### src/rtl/risc_r_pkg.sv
// Shared definitions for the R-type RISC-V control path and ALU:
// opcode/funct7 encodings, ALU operation codes and the sequencer states.
package risc_r_pkg;

  localparam logic [6:0] OPC_RTYPE = 7'b0110011;
  localparam logic [6:0] F7_BASE   = 7'b0000000;
  localparam logic [6:0] F7_ALT    = 7'b0100000;

  localparam logic [3:0] ALU_ADD  = 4'd0;
  localparam logic [3:0] ALU_SUB  = 4'd1;
  localparam logic [3:0] ALU_SLL  = 4'd2;
  localparam logic [3:0] ALU_SLT  = 4'd3;
  localparam logic [3:0] ALU_SLTU = 4'd4;
  localparam logic [3:0] ALU_XOR  = 4'd5;
  localparam logic [3:0] ALU_SRL  = 4'd6;
  localparam logic [3:0] ALU_SRA  = 4'd7;
  localparam logic [3:0] ALU_OR   = 4'd8;
  localparam logic [3:0] ALU_AND  = 4'd9;

  typedef enum logic [2:0] {
    ST_IDLE      = 3'd0,
    ST_FETCH     = 3'd1,
    ST_DECODE    = 3'd2,
    ST_EXECUTE   = 3'd3,
    ST_WRITEBACK = 3'd4,
    ST_HALT      = 3'd5
  } state_t;

endpackage

### src/rtl/risc_r_ctrl_fsm_if.sv
// Instruction-memory fetch handshake: request held until acknowledged,
// data valid in the acknowledge cycle.
interface risc_r_ctrl_fsm_if;
  logic        imem_req;
  logic        imem_ack;
  logic [31:0] imem_rdata;

  modport master (output imem_req, input imem_ack, input imem_rdata);
  modport slave  (input imem_req, output imem_ack, output imem_rdata);
endinterface

### src/rtl/risc_r_decode.sv
// Combinational R-type field decoder: register addresses, ALU opcode and
// a legality flag. Kept stateless so a pipelined core can reuse it.
module risc_r_decode
  import risc_r_pkg::*;
(
  input  logic [31:0] ir,
  output logic [4:0]  rs1,
  output logic [4:0]  rs2,
  output logic [4:0]  rd,
  output logic [3:0]  alu_op,
  output logic        legal
);

  logic [6:0] funct7;
  logic [2:0] funct3;

  assign funct7 = ir[31:25];
  assign funct3 = ir[14:12];

  // Field extraction plus funct7/funct3 to ALU opcode mapping.
  always_comb begin
    rs1    = ir[19:15];
    rs2    = ir[24:20];
    rd     = ir[11:7];
    alu_op = ALU_ADD;
    legal  = 1'b0;
    if (ir[6:0] == OPC_RTYPE) begin
      if (funct7 == F7_BASE) begin
        legal = 1'b1;
        case (funct3)
          3'b000: alu_op = ALU_ADD;
          3'b001: alu_op = ALU_SLL;
          3'b010: alu_op = ALU_SLT;
          3'b011: alu_op = ALU_SLTU;
          3'b100: alu_op = ALU_XOR;
          3'b101: alu_op = ALU_SRL;
          3'b110: alu_op = ALU_OR;
          3'b111: alu_op = ALU_AND;
        endcase
      end else if (funct7 == F7_ALT) begin
        case (funct3)
          3'b000: begin legal = 1'b1; alu_op = ALU_SUB; end
          3'b101: begin legal = 1'b1; alu_op = ALU_SRA; end
          default: ;
        endcase
      end
    end
  end

endmodule

### src/rtl/risc_r_ctrl_fsm.sv
// Multi-cycle FETCH/DECODE/EXECUTE/WRITEBACK sequencer for R-type
// instructions. Every output is a register loaded from next-state logic.
module risc_r_ctrl_fsm
  import risc_r_pkg::*;
#(
  parameter int CNT_W   = 16,
  parameter int TIMEOUT = 16
) (
  input  logic               clock,
  input  logic               reset,
  input  logic               start,
  input  logic               stop,
  risc_r_ctrl_fsm_if.master  imem,
  output logic               ir_load,
  output logic               rf_rd_en,
  output logic [4:0]         rs1_addr,
  output logic [4:0]         rs2_addr,
  output logic [4:0]         rd_addr,
  output logic [3:0]         alu_op,
  output logic               rf_wr_en,
  output logic               pc_inc,
  output logic               busy,
  output logic               illegal,
  output logic               fetch_fault,
  output logic [CNT_W-1:0]   instr_count
);

  localparam int              WAIT_W    = $clog2(TIMEOUT + 1);
  localparam logic [WAIT_W-1:0] WAIT_LAST = WAIT_W'(TIMEOUT - 1);

  state_t             state_reg, state_next;
  logic [31:0]        ir_reg, ir_next;
  logic [WAIT_W-1:0]  wait_reg, wait_next;
  logic               stop_seen_reg, stop_seen_next;
  logic               imem_req_reg, imem_req_next;
  logic               ir_load_reg, ir_load_next;
  logic               rf_rd_en_reg, rf_rd_en_next;
  logic [4:0]         rs1_reg, rs1_next, rs2_reg, rs2_next, rd_reg, rd_next;
  logic [3:0]         alu_op_reg, alu_op_next;
  logic               rf_wr_en_reg, rf_wr_en_next;
  logic               pc_inc_reg, pc_inc_next;
  logic               busy_reg, busy_next;
  logic               illegal_reg, illegal_next;
  logic               fault_reg, fault_next;
  logic [CNT_W-1:0]   count_reg, count_next;

  // During FETCH the decoder looks at the incoming word so the register
  // addresses are already registered when DECODE begins; afterwards it
  // looks at the latched IR for the legality decision.
  logic [31:0] dec_ir;
  logic [4:0]  dec_rs1, dec_rs2, dec_rd;
  logic [3:0]  dec_alu_op;
  logic        dec_legal;

  assign dec_ir = (state_reg == ST_FETCH) ? imem.imem_rdata : ir_reg;

  risc_r_decode u_decode (
    .ir     (dec_ir),
    .rs1    (dec_rs1),
    .rs2    (dec_rs2),
    .rd     (dec_rd),
    .alu_op (dec_alu_op),
    .legal  (dec_legal)
  );

  // State and output registers; reset aborts any instruction in flight.
  always_ff @(posedge clock) begin
    if (reset) begin
      state_reg     <= ST_IDLE;
      ir_reg        <= '0;
      wait_reg      <= '0;
      stop_seen_reg <= 1'b0;
      imem_req_reg  <= 1'b0;
      ir_load_reg   <= 1'b0;
      rf_rd_en_reg  <= 1'b0;
      rs1_reg       <= '0;
      rs2_reg       <= '0;
      rd_reg        <= '0;
      alu_op_reg    <= '0;
      rf_wr_en_reg  <= 1'b0;
      pc_inc_reg    <= 1'b0;
      busy_reg      <= 1'b0;
      illegal_reg   <= 1'b0;
      fault_reg     <= 1'b0;
      count_reg     <= '0;
    end else begin
      state_reg     <= state_next;
      ir_reg        <= ir_next;
      wait_reg      <= wait_next;
      stop_seen_reg <= stop_seen_next;
      imem_req_reg  <= imem_req_next;
      ir_load_reg   <= ir_load_next;
      rf_rd_en_reg  <= rf_rd_en_next;
      rs1_reg       <= rs1_next;
      rs2_reg       <= rs2_next;
      rd_reg        <= rd_next;
      alu_op_reg    <= alu_op_next;
      rf_wr_en_reg  <= rf_wr_en_next;
      pc_inc_reg    <= pc_inc_next;
      busy_reg      <= busy_next;
      illegal_reg   <= illegal_next;
      fault_reg     <= fault_next;
      count_reg     <= count_next;
    end
  end

  // Next-state and next-output logic; pulses default low, fields hold.
  always_comb begin
    state_next     = state_reg;
    ir_next        = ir_reg;
    wait_next      = wait_reg;
    stop_seen_next = stop_seen_reg;
    imem_req_next  = 1'b0;
    ir_load_next   = 1'b0;
    rf_rd_en_next  = 1'b0;
    rs1_next       = rs1_reg;
    rs2_next       = rs2_reg;
    rd_next        = rd_reg;
    alu_op_next    = alu_op_reg;
    rf_wr_en_next  = 1'b0;
    pc_inc_next    = 1'b0;
    illegal_next   = illegal_reg;
    fault_next     = fault_reg;
    count_next     = count_reg;

    case (state_reg)
      ST_IDLE: begin
        if (start) begin
          state_next     = ST_FETCH;
          imem_req_next  = 1'b1;
          wait_next      = '0;
          // stop alongside start still lets one instruction run first
          stop_seen_next = stop;
        end
      end
      ST_FETCH: begin
        stop_seen_next = stop_seen_reg | stop;
        if (imem.imem_ack) begin
          state_next    = ST_DECODE;
          ir_next       = imem.imem_rdata;
          ir_load_next  = 1'b1;
          rs1_next      = dec_rs1;
          rs2_next      = dec_rs2;
          rd_next       = dec_rd;
          alu_op_next   = dec_alu_op;
          rf_rd_en_next = dec_legal;
          wait_next     = '0;
        end else if (wait_reg == WAIT_LAST) begin
          state_next = ST_HALT;
          fault_next = 1'b1;
          wait_next  = '0;
        end else begin
          wait_next     = wait_reg + 1'b1;
          imem_req_next = 1'b1;
        end
      end
      ST_DECODE: begin
        stop_seen_next = stop_seen_reg | stop;
        if (dec_legal) begin
          state_next    = ST_EXECUTE;
          rf_rd_en_next = 1'b1;
        end else begin
          state_next   = ST_HALT;
          illegal_next = 1'b1;
        end
      end
      ST_EXECUTE: begin
        stop_seen_next = stop_seen_reg | stop;
        state_next     = ST_WRITEBACK;
        rf_wr_en_next  = (rd_reg != 5'd0);
        pc_inc_next    = 1'b1;
        if (count_reg != '1) count_next = count_reg + 1'b1;
      end
      ST_WRITEBACK: begin
        stop_seen_next = 1'b0;
        if (stop_seen_reg || stop) begin
          state_next = ST_IDLE;
        end else begin
          state_next    = ST_FETCH;
          imem_req_next = 1'b1;
          wait_next     = '0;
        end
      end
      ST_HALT: ;
      default: state_next = ST_IDLE;
    endcase

    busy_next = (state_next != ST_IDLE) && (state_next != ST_HALT);
  end

  assign imem.imem_req = imem_req_reg;
  assign ir_load       = ir_load_reg;
  assign rf_rd_en      = rf_rd_en_reg;
  assign rs1_addr      = rs1_reg;
  assign rs2_addr      = rs2_reg;
  assign rd_addr       = rd_reg;
  assign alu_op        = alu_op_reg;
  assign rf_wr_en      = rf_wr_en_reg;
  assign pc_inc        = pc_inc_reg;
  assign busy          = busy_reg;
  assign illegal       = illegal_reg;
  assign fetch_fault   = fault_reg;
  assign instr_count   = count_reg;

endmodule

### src/flat_wrapper.sv
// flat-port wrapper written by rule: the top's interface ports become plain ports
module risc_r_ctrl_fsm_flat import risc_r_pkg::*;
#(
  parameter int CNT_W   = 16,
  parameter int TIMEOUT = 16
)
  (clock, reset, start, stop, ir_load, rf_rd_en, rs1_addr, rs2_addr, rd_addr, alu_op, rf_wr_en, pc_inc, busy, illegal, fetch_fault, instr_count, imem_imem_req, imem_imem_ack, imem_imem_rdata);
  risc_r_ctrl_fsm_if imem_i ();
  input  logic clock;
  input  logic reset;
  input  logic start;
  input  logic stop;
  output logic ir_load;
  output logic rf_rd_en;
  output logic [4:0] rs1_addr;
  output logic [4:0] rs2_addr;
  output logic [4:0] rd_addr;
  output logic [3:0] alu_op;
  output logic rf_wr_en;
  output logic pc_inc;
  output logic busy;
  output logic illegal;
  output logic fetch_fault;
  output logic [CNT_W-1:0] instr_count;
  output wire logic [$bits(imem_i.imem_req)-1:0] imem_imem_req;
  input wire logic [$bits(imem_i.imem_ack)-1:0] imem_imem_ack;
  input wire logic [$bits(imem_i.imem_rdata)-1:0] imem_imem_rdata;
  assign imem_imem_req = imem_i.imem_req;
  assign imem_i.imem_ack = imem_imem_ack;
  assign imem_i.imem_rdata = imem_imem_rdata;
  risc_r_ctrl_fsm #(.CNT_W(CNT_W), .TIMEOUT(TIMEOUT)) u_core (.clock(clock), .reset(reset), .start(start), .stop(stop), .imem(imem_i), .ir_load(ir_load), .rf_rd_en(rf_rd_en), .rs1_addr(rs1_addr), .rs2_addr(rs2_addr), .rd_addr(rd_addr), .alu_op(alu_op), .rf_wr_en(rf_wr_en), .pc_inc(pc_inc), .busy(busy), .illegal(illegal), .fetch_fault(fetch_fault), .instr_count(instr_count));
endmodule
### config.mk
export PLATFORM = ihp-sg13g2
export DESIGN_NAME = risc_r_ctrl_fsm_flat
export DESIGN_NICKNAME = d
export VERILOG_FILES = /design/src/rtl/risc_r_pkg.sv /design/src/rtl/risc_r_ctrl_fsm_if.sv /design/src/rtl/risc_r_decode.sv /design/src/rtl/risc_r_ctrl_fsm.sv /design/src/flat_wrapper.sv
export SDC_FILE = /design/constraint.sdc
export NUM_CORES = 1
export LEC_CHECK = 0
export ABC_CLOCK_PERIOD_IN_PS = 2210
export BUFFER_PORTS_ARGS = -buffer_cell sg13g2_buf_2
export CAP_MARGIN = 20
export CORE_MARGIN = 20
export CORE_UTILIZATION = 50
export CTS_CLUSTER_SIZE = 7
export DETAILED_ROUTE_END_ITERATION = 8
export PLACE_DENSITY = 0.73
export SYNTH_ARGS = -nofsm -noshare
export SYNTH_HDL_FRONTEND = slang
export SYNTH_HIERARCHICAL = 1
export SYNTH_SLANG_ARGS = --single-unit
### constraint.sdc
create_clock -name clock -period 2.21 [get_ports clock]
set_input_delay 0.3315 -clock clock [delete_from_list [all_inputs] [get_ports clock]]
set_output_delay 0.3315 -clock clock [all_outputs]
set_load 0.02 [all_outputs]
# ---- After elaboration in Yosys (flattened, before gate mapping)
# Memories as Yosys holds them, arrays and structs flattened.
# Index checks and enable logic that the tools add are counted.
dict set report totals {
  memories 1
  input_bits 37
  wordCells 89
  out_inout_bits 43
  register_bits 84
  romBits 32
}
# memory depth word_bits rd rd_clocked_by_memory_dff write_ports line_no
set mem_list {}
lappend mem_list {{(name not given)} 8 4 1 0 0 risc_r_decode.sv:30} ;# case (funct3)
dict set report classes {
  n_mux 32
  reduce_logical 19
  bitwise_logic 5
  eq_ne 13
  add_sub_neg 2
}
# operator n
set op_table {}
lappend op_table {{$mux W32} 1}
lappend op_table {{$mux W5} 4}
lappend op_table {{$pmux W3 S6} 1}
lappend op_table {{$add A16 B1 Y16 const B} 1}
lappend op_table {{$ne A16 B16 Y1 const B} 1}
lappend op_table {{$mux W3} 5}
lappend op_table {{$pmux W5 S3} 1}
lappend op_table {{$eq A7 B6 Y1 const B} 2}
lappend op_table {{$mux W1} 14}
lappend op_table {{$eq A3 B3 Y1 const B} 3}
lappend op_table {{$reduce_bool A3 Y1} 3}
lappend op_table {{$mux W4} 2}
lappend op_table {{$reduce_and A2 Y1} 4}
lappend op_table {{$logic_not A7 Y1} 1}
lappend op_table {{$eq A3 B2 Y1 const B} 2}
lappend op_table {{$logic_not A3 Y1} 2}
lappend op_table {{$pmux W1 S3} 2}
lappend op_table {{$pmux W3 S2} 1}
lappend op_table {{$reduce_and A3 Y1} 2}
lappend op_table {{$reduce_or A2 Y1} 3}
lappend op_table {{$add A5 B1 Y5 const B} 1}
lappend op_table {{$eq A5 B4 Y1 const B} 1}
lappend op_table {{$reduce_bool A5 Y1} 1}
lappend op_table {{$ne A2 B2 Y1 const B} 2}
lappend op_table {{8 further kinds} 11}

# ---- Depth between registers and ports, before layout
# Gate-level depths: netlist of the first run.
dict set report depth {
  depth_word 12
  mapped_depth 13
}

# ---- Cells and area by module
# The synthesis of the first run kept the hierarchy.
# mod area_per_inst_um2 n_inst cells_each seq_area_each_um2
set modules_own_cells {}
lappend modules_own_cells {risc_r_ctrl_fsm 7970.6 1 463 4115.1}
lappend modules_own_cells {risc_r_decode 370.1 1 41 0.0}

# ---- Least setup slack after synthesis of the first run
# Ideal clock, no wire load.
dict set report synth_timing {
  kind {reg-to-reg}
  start {register u_core.state_reg[1]}
  end {register u_core.busy_reg, in the netlist u_core/busy}
  arrival_time_ps 1779
  setup_ps 117
  setup_slack_ps 314
  synth_period_minus_slack_ps 1896
  path_stages_with_launch 13
  path_cell_list {dfrbpq_1 > buf_8 > buf_2 > nor2_2 > buf_2 > mux2_1 > nor4_2 > and3_1 > nand4_1 > nor2b_1 > nor2_1 > a221oi_1 > a21o_1}
}
dict set report synth_between {
  elab_cells_between_ends 25
}
# item line_no
set synth_rtl {}
lappend synth_rtl {{start: declaration} risc_r_ctrl_fsm.sv:31} ;# state_t state_reg, state_next;
lappend synth_rtl {{start signal: assignment} risc_r_ctrl_fsm.sv:87} ;# state_reg <= state_next;
lappend synth_rtl {{$eq A3 B1 Y1 (*)} risc_r_ctrl_fsm.sv:55} ;# assign dec_ir = (state_reg == ST_FETCH) ? imem.imem_rdata : ir_reg;
lappend synth_rtl {{$mux W32 (*)} risc_r_ctrl_fsm.sv:55}
lappend synth_rtl {{net u_core.dec_ir[25]} risc_r_ctrl_fsm.sv:50} ;# logic [31:0] dec_ir;
lappend synth_rtl {{$eq A7 B6 Y1} risc_r_decode.sv:40} ;# end else if (funct7 == F7_ALT) begin
lappend synth_rtl {{$mux W1} risc_r_decode.sv:40}
lappend synth_rtl {{$mux W1 (*)} risc_r_decode.sv:28} ;# if (funct7 == F7_BASE) begin
lappend synth_rtl {{$mux W1 (*)} risc_r_decode.sv:27} ;# if (ir[6:0] == OPC_RTYPE) begin
lappend synth_rtl {{net u_core.dec_legal} risc_r_ctrl_fsm.sv:53} ;# logic dec_legal;
lappend synth_rtl {{$mux W3 (*)} risc_r_ctrl_fsm.sv:159} ;# if (dec_legal) begin
lappend synth_rtl {{$pmux W3 S6 (*)} risc_r_ctrl_fsm.sv:126} ;# case (state_reg)
lappend synth_rtl {{$ne A3 B3 Y1 or $reduce_bool A3 Y1 (tied branches)} risc_r_ctrl_fsm.sv:188} ;# busy_next = (state_next != ST_IDLE) && (state_next != ST_HALT);
lappend synth_rtl {{$logic_and A1 B1 Y1 (*)} risc_r_ctrl_fsm.sv:188}
lappend synth_rtl {{end signal: assignment} risc_r_ctrl_fsm.sv:100} ;# busy_reg <= busy_next;
lappend synth_rtl {{end: declaration} risc_r_ctrl_fsm.sv:42} ;# logic busy_reg, busy_next;
# Mark *: on every way through the listed nets, which the timed path passes. The rest lies on a longest branch.
# A chain may end at the register's enable or synchronous reset.

# ---- Final worst setup path of the first run
dict set report layout_timing {
  start {register u_core.state_reg[2]}
  end {register u_core.busy_reg, in the netlist u_core/busy}
}
dict set report layout_between {
  elab_cells_between_ends 25
}
# item line_no
set layout_rtl {}
lappend layout_rtl {{$eq A3 B1 Y1 (*)} risc_r_ctrl_fsm.sv:55}
lappend layout_rtl {{$mux W32 (*)} risc_r_ctrl_fsm.sv:55}
lappend layout_rtl {{net u_core.dec_ir[6]} risc_r_ctrl_fsm.sv:50}
lappend layout_rtl {{$eq A7 B6 Y1 (*)} risc_r_decode.sv:27}
lappend layout_rtl {{$mux W1 (*)} risc_r_decode.sv:27}
lappend layout_rtl {{net u_core.dec_legal} risc_r_ctrl_fsm.sv:53}
lappend layout_rtl {{$mux W3 (*)} risc_r_ctrl_fsm.sv:159}
lappend layout_rtl {{$pmux W3 S6 (*)} risc_r_ctrl_fsm.sv:126}
lappend layout_rtl {{$ne A3 B3 Y1 or $reduce_bool A3 Y1 (tied branches)} risc_r_ctrl_fsm.sv:188}
lappend layout_rtl {{$logic_and A1 B1 Y1 (*)} risc_r_ctrl_fsm.sv:188}
# Marked as above.

==> flow_summary_export.csv, run 1 <==
group,metric,value,unit
outcome,violations,"fanout limit",
placement,hpwl,11.5,mm
global_routing,grt_max_degree,17,
yosys,yosysSeqAreaShare,49.3,%
route,metal4_length,208,um
setup_path,crit_type,"register to register",
floorplan,initial_core_util,52.0,%
yosys,syn_area,0.00834,mm^2
route,dr.pass1.iters,4,
final_layout,largest_register_ffs,32,
setup_path,rr_worst_depth,10,
placement,place_ws,117,ps
floorplan,die_y,169,um
global_routing,grt-ovfl-total,0,
yosys,synth_cell_types,34,
floorplan,num_tap_cells,0,
global_routing,grt_use_total,7.15,%
yosys,avgSynthCellArea,16.5,um^2
sta,tns,0,ps
yosys,synth_warnings,5,
floorplan,core,0.0160,mm^2
route,top_layer,"Metal4",
cts,cts_max_path_buffers,2,
sta,worst_hold_slack,177,ps
cts,clock_tree.root_cell,"buf_4",
setup_path,rrSetupSlack,260,ps
sta,grt_setup_unrepaired,"false",
final_layout,n_antenna_cell,0,
outcome,status,"finished, violations left",
setup_path,path_max_fanout,8,
power,powerDensity,345,mW/mm^2
sta,hold_violations,0,
route,vias,3741,
final_layout,final_cell_mix,"dfrbpq_1, tiehi, buf_2, a21oi_1, nand2_1",
placement,port-buffer-count,79,
cts,cts.reportedPaths.clkPinSlew,30,ps
sta,finalSetupViolCount,0,
route,dr.first_iter.drc_count,119,
cts,postCtsHoldBufs,0,
flow_run,maxCapViolations,0,
sta,clock-skew-final,2.93,ps
sta,fmax,512,MHz
final_layout,nNetsFinal,717,
route,detail-route-antenna-nets,0,
setup_path,worstPathRequired,2420,ps
min_path,min_path_cells,3,
setup_path,cp.arrival,2170,ps
cts,cts_tree,"done",
yosys,ys_ff_latch,84,
sta,final.period_utilization,88.4,%
floorplan,ios,80,
route,wirelength_metal2,8.15,mm
placement,place_congestion,0.524,
setup_path,rr_endpoint,"u_core/busy",
route,drcViolationCount,0,
yosys,synth_ff_type,"dfrbpq_1",
route,wire_per_inst,21.3,um
cts,cts_buffers,17,
power,ir_worst_vdd,3.05,mV
setup_path,crit_path_end_kind,"register",
cts,clock_latency,330,ps
sta,min_period,1950,ps
sta,drv_fanout,1,
route,metal3_length,6.36,mm
power,leakage,421,nW
global_routing,antenna_found_initial,0,
sta,drv_slew,0,
yosys,netlist_instances,504,
setup_path,cp-start-kind,"register",
floorplan,row_count,33,
sta,timing.slew.headroom,90.5,%
min_path,hold_start,"imem_imem_rdata[2]",
setup_path,r2r-start,"u_core/state_reg[2]",
global_routing,grt_pass1_wl,23.6,mm
route,vias_per_cell,5.42,
min_path,holdPathEnd,"u_core/ir_reg[2]",
sta,tightest_slew,237,ps
floorplan,die_x,169,um
final_layout,syn2layout_area_growth,18.6,%
global_routing,grt_pass1_vias,3894,
final_layout,fin_util,61.6,%
floorplan,dieArea,0.0286,mm^2
cts,htree_levels,4,
route,postRouteWirelength,14.7,mm
sta,fin_ws,257,ps
min_path,hold_path_class,"input pin to register",
cts,clock-sinks,84,
final_layout,drive_above_1_share,16.2,%
-- cell families (layout without fill, tap and decap cells) --
kind of cell / after synthesis / in the layout / share of synthesized area [%]
AOI/OAI and AO/OA: 99 / 99 / 11.1
and+or+nand+nor: 213 / 213 / 23.2
muxes: 37 / 37 / 8.05
other: 1 / 84 / 0.0870
DFF: 84 / 84 / 49.3
buffers and inverters: 68 / 171 / 7.87
xor gates and xnor gates: 2 / 2 / 0.348
-- how the worst max path moves through the flow --
stage / depth (start not counted) / end / from
2_1_floorplan: 12 / u_core/busy / u_core/state_reg[1]
3_5_place_dp: 11 / u_core/busy / u_core/state_reg[2]
6_report: 10 / u_core/busy / u_core/state_reg[2]
3_3_place_gp: 11 / u_core/busy / u_core/state_reg[2]
5_1_grt: 10 / u_core/busy / u_core/state_reg[2]
4_1_cts: 11 / u_core/busy / u_core/state_reg[2]
-- metal layers --
| layer | vias to the layer above | global-route usage (%) |
|---|---|---|
| Metal4 | 0 | 0 |
| Metal3 | 41 | 11.1 |
| Metal2 | 1663 | 18.4 |
| Metal5 | - | 0 |
| Metal1 | 2037 | - |
-- critical path: stages (launching register included) --
cell and delay [ps]:
dfrbpq_1 230, nand2b_2 180, nor2_2 130, buf_1 210
mux2_1 230, nor4_2 150, nand4_1 200, nor2b_2 110
nor2_1 90, a221oi_1 170, a21o_1 140
-- per-stage QoR --
step	total power, mW	cell area (um^2)	std cells
floorplan	2.41	8940	587
global placement	2.45	9410	659
detailed placement	2.46	9410	659
CTS	3.43	9870	688
global route	3.53	9890	690
finish	3.41	9890	690
-- layout make-up --
| class | count | area (um^2) |
|---|---|---|
| Sequential cell | 84 | 4120 |
| Timing Repair Buffer | 123 | 1040 |
| Tie cell | 84 | 610 |
| Clock inverter | 12 | 65.3 |
| Clock buffer | 17 | 392 |
| Fill cell | 886 | 6160 |
| Multi-Input combinational cell | 351 | 3570 |
| Inverter | 19 | 103 |
-- where the power goes --
group	total (mW)	switching, mW	internal [mW]
Combinational	0.311	0.161	0.150
Sequential	2.13	0.0179	2.12
Clock	0.966	0.404	0.562
Total	3.41	0.583	2.83
-- cells in the mapped netlist, types with 2 or more instances --
cell type | instances | area (um^2)
and2_1 | 3 | 27.2
nand3b_1 | 3 | 38.1
inv_1 | 19 | 103
a22oi_1 | 3 | 32.5
buf_8 | 10 | 236
buf_2 | 11 | 99.8
nor2_1 | 27 | 196
nand4_1 | 8 | 87.1
nand2b_1 | 59 | 535
nor3_2 | 6 | 98.0
nand3_1 | 5 | 45.4
or2_1 | 5 | 45.4
nor3_1 | 11 | 99.8
nor4_2 | 3 | 65.3
a221oi_1 | 4 | 58.1
nor2_2 | 2 | 21.8
nor2b_1 | 8 | 72.6
o21ai_1 | 15 | 136
and4_1 | 2 | 29.0
xor2_1 | 2 | 29.0
a21oi_1 | 76 | 689
mux2_1 | 37 | 671
buf_4 | 2 | 29.0
buf_1 | 26 | 189
dfrbpq_1 | 84 | 4120
and3_1 | 2 | 25.4
nor4_1 | 5 | 54.4
nand2_1 | 60 | 435
-- timing repair --
item                                    in CTS  in global routing
endpoints found under the setup margin       0                  2
endpoints found under the hold margin        0                  0
gates resized for setup                      0                  2
setup buffers                                0                  2
No activity file was read; power rests on OpenSTA's default activity.
==> inputs of run 2 (changes only) <==
--- a/config.mk
+++ b/config.mk
@@ -8,6 +8,7 @@
 export ABC_CLOCK_PERIOD_IN_PS = 2210
 export BUFFER_PORTS_ARGS = -buffer_cell sg13g2_buf_2
 export CAP_MARGIN = 20
+export CORE_ASPECT_RATIO = 0.5
 export CORE_MARGIN = 20
 export CORE_UTILIZATION = 50
 export CTS_CLUSTER_SIZE = 7
==> flow_summary_export.csv, run 2 (synthesis gave the netlist of run 1 again) <==
group,metric,value,unit
global_routing,metal3_usage,11.7,%
floorplan,dieArea,0.0292,mm^2
route,wire_per_inst,21.9,um
placement,port-buffer-count,79,
global_routing,antenna_found_initial,0,
sta,hold_violations,0,
global_routing,metal4_usage,0,%
final_layout,drive_above_1_share,16.0,%
cts,clock-sinks,84,
cts,cts_max_path_buffers,2,
placement,hpwl,11.7,mm
setup_path,crit_path_end_kind,"register",
min_path,holdPathEnd,"u_core/stop_seen_reg",
power,intPower,3.37,mW
floorplan,die_y,131,um
sta,min_period,2010,ps
floorplan,initial_core_util,52.6,%
setup_path,cp.arrival,2190,ps
power,power_frac_seq,52.6,%
final_layout,fillers,843,
floorplan,core,0.0159,mm^2
global_routing,grt_max_degree,17,
power,comb_power_share,7.9,%
cts,cts.reportedPaths.clkPinSlew,30,ps
final_layout,n_antenna_cell,0,
global_routing,use_metal2,17.0,%
setup_path,worstPathRequired,2390,ps
sta,tns,0,ps
route,dr.first_iter.drc_count,235,
setup_path,rrSetupSlack,200,ps
power,leakage,395,nW
power,clockPowerShare,39.5,%
sta,tightest_slew,374,ps
floorplan,num_tap_cells,0,
cts,clock_tree.root_cell,"buf_8",
cts,htree_levels,4,
setup_path,cp-start-kind,"register",
setup_path,startpoint,"u_core/state_reg[0]",
route,vias_per_cell,5.40,
route,metal4_length,231,um
floorplan,die_x,223,um
outcome,status,"finished, violations left",
sta,final.period_utilization,90.9,%
route,metal3_length,6.87,mm
min_path,hold_path_class,"input pin to register",
min_path,hold_start,"reset",
global_routing,grt_pass1_vias,3909,
final_layout,nNetsFinal,722,
route,dr.pass1.iters,4,
cts,clock_latency,300,ps
cts,cts_tree,"done",
flow_run,maxCapViolations,0,
sta,timing.slew.headroom,85.1,%
power,powerDensity,395,mW/mm^2
setup_path,path_max_fanout,5,
setup_path,rr_worst_depth,12,
min_path,min_path_cells,2,
sta,worst_hold_slack,217,ps
sta,finalSetupViolCount,0,
setup_path,crit_type,"register to register",
sta,drv_fanout,1,
final_layout,largest_register_ffs,32,
route,wirelength_metal2,8.12,mm
final_layout,final_cell_mix,"dfrbpq_1, tiehi, buf_2, a21oi_1, nand2_1",
cts,cts_buffers,17,
sta,grt_setup_unrepaired,"false",
cts,postCtsHoldBufs,0,
route,detail-route-antenna-nets,0,
global_routing,grt.busiest_layer,"Metal2",
global_routing,grt_pass1_wl,24.0,mm
route,postRouteWirelength,15.2,mm
floorplan,row_count,23,
route,drcViolationCount,0,
placement,place_congestion,0.509,
outcome,violations,"fanout limit",
sta,drv_slew,0,
global_routing,grt-ovfl-total,0,
power,ir_worst_vdd,14.8,mV
sta,fmax,498,MHz
power,p_sw_share,17.0,%
floorplan,ios,80,
power,power.switching,688,uW
setup_path,rr_endpoint,"u_core/busy",
final_layout,syn2layout_area_growth,23.3,%
global_routing,grt_use_total,7.05,%
setup_path,r2r-start,"u_core/state_reg[0]",
sta,clock-skew-final,5.86,ps
route,vias,3753,
run 2: worst max path at each step:
stage                  end  slack [ps]  cells past startpoint
2_1_floorplan  u_core/busy         310                     12
3_3_place_gp   u_core/busy         150                     11
3_5_place_dp   u_core/busy          30                     11
4_1_cts        u_core/busy          10                     11
5_1_grt        u_core/busy           1                     12
6_report       u_core/busy         200                     12
run 2: final cells by class:
| class | instances | area (um^2) | share of cell area [%] |
|---|---|---|---|
| Clock buffer | 17 | 749 | 7.29 |
| Clock inverter | 12 | 65.3 | 0.635 |
| Inverter | 19 | 103 | 1.01 |
| Multi-Input combinational cell | 351 | 3560 | 34.6 |
| Sequential cell | 84 | 4120 | 40.0 |
| Tie cell | 84 | 610 | 5.93 |
| Timing Repair Buffer | 128 | 1080 | 10.5 |
run 2: timing repair:
| action | CTS | global route |
|---|---|---|
| gates resized for setup | 0 | 1 |
| endpoints found under the setup margin | 0 | 4 |
| setup buffers | 0 | 3 |
run 2: critical path, cell delays in order, from the launching register on:
cell,delay (ps)
dfrbpq_1,220
nand2b_2,110
nor2_2,130
buf_1,170
mux2_1,200
nor4_2,140
and3_1,150
nand4_1,90
buf_1,130
nor2b_1,140
nor2_1,90
a221oi_1,170
a21o_1,140
run 2: power by group through the flow:
stage	Sequential, mW	Combinational [mW]	Clock (mW)
finish	2.14	0.319	1.60
global route	2.14	0.352	1.69
CTS	2.14	0.313	1.64
detailed placement	2.15	0.309	0
global placement	2.15	0.303	0
floorplan	2.16	0.251	0
run 2: per-stage QoR:
stage | utilization, % | total power [mW] | setup WS, ps | cell area (um^2) | cells
after floorplan | - | 2.41 | 314 | 8940 | 587
after global placement | 59.5 | 2.46 | 155 | 9440 | 663
after detailed placement | 59.5 | 2.46 | 30.0 | 9440 | 663
after CTS | 64.7 | 4.08 | 13.6 | 10300 | 692
after global routing | 64.8 | 4.18 | 1.23 | 10300 | 695
final | 64.8 | 4.06 | 200 | 10300 | 695
run 2: per-layer routing:
metal	part of all wire, %	vias up
Metal2	53	1662
Metal4	1.5	0
Metal1	-	2040
Metal3	45	51
Metal5	0	-
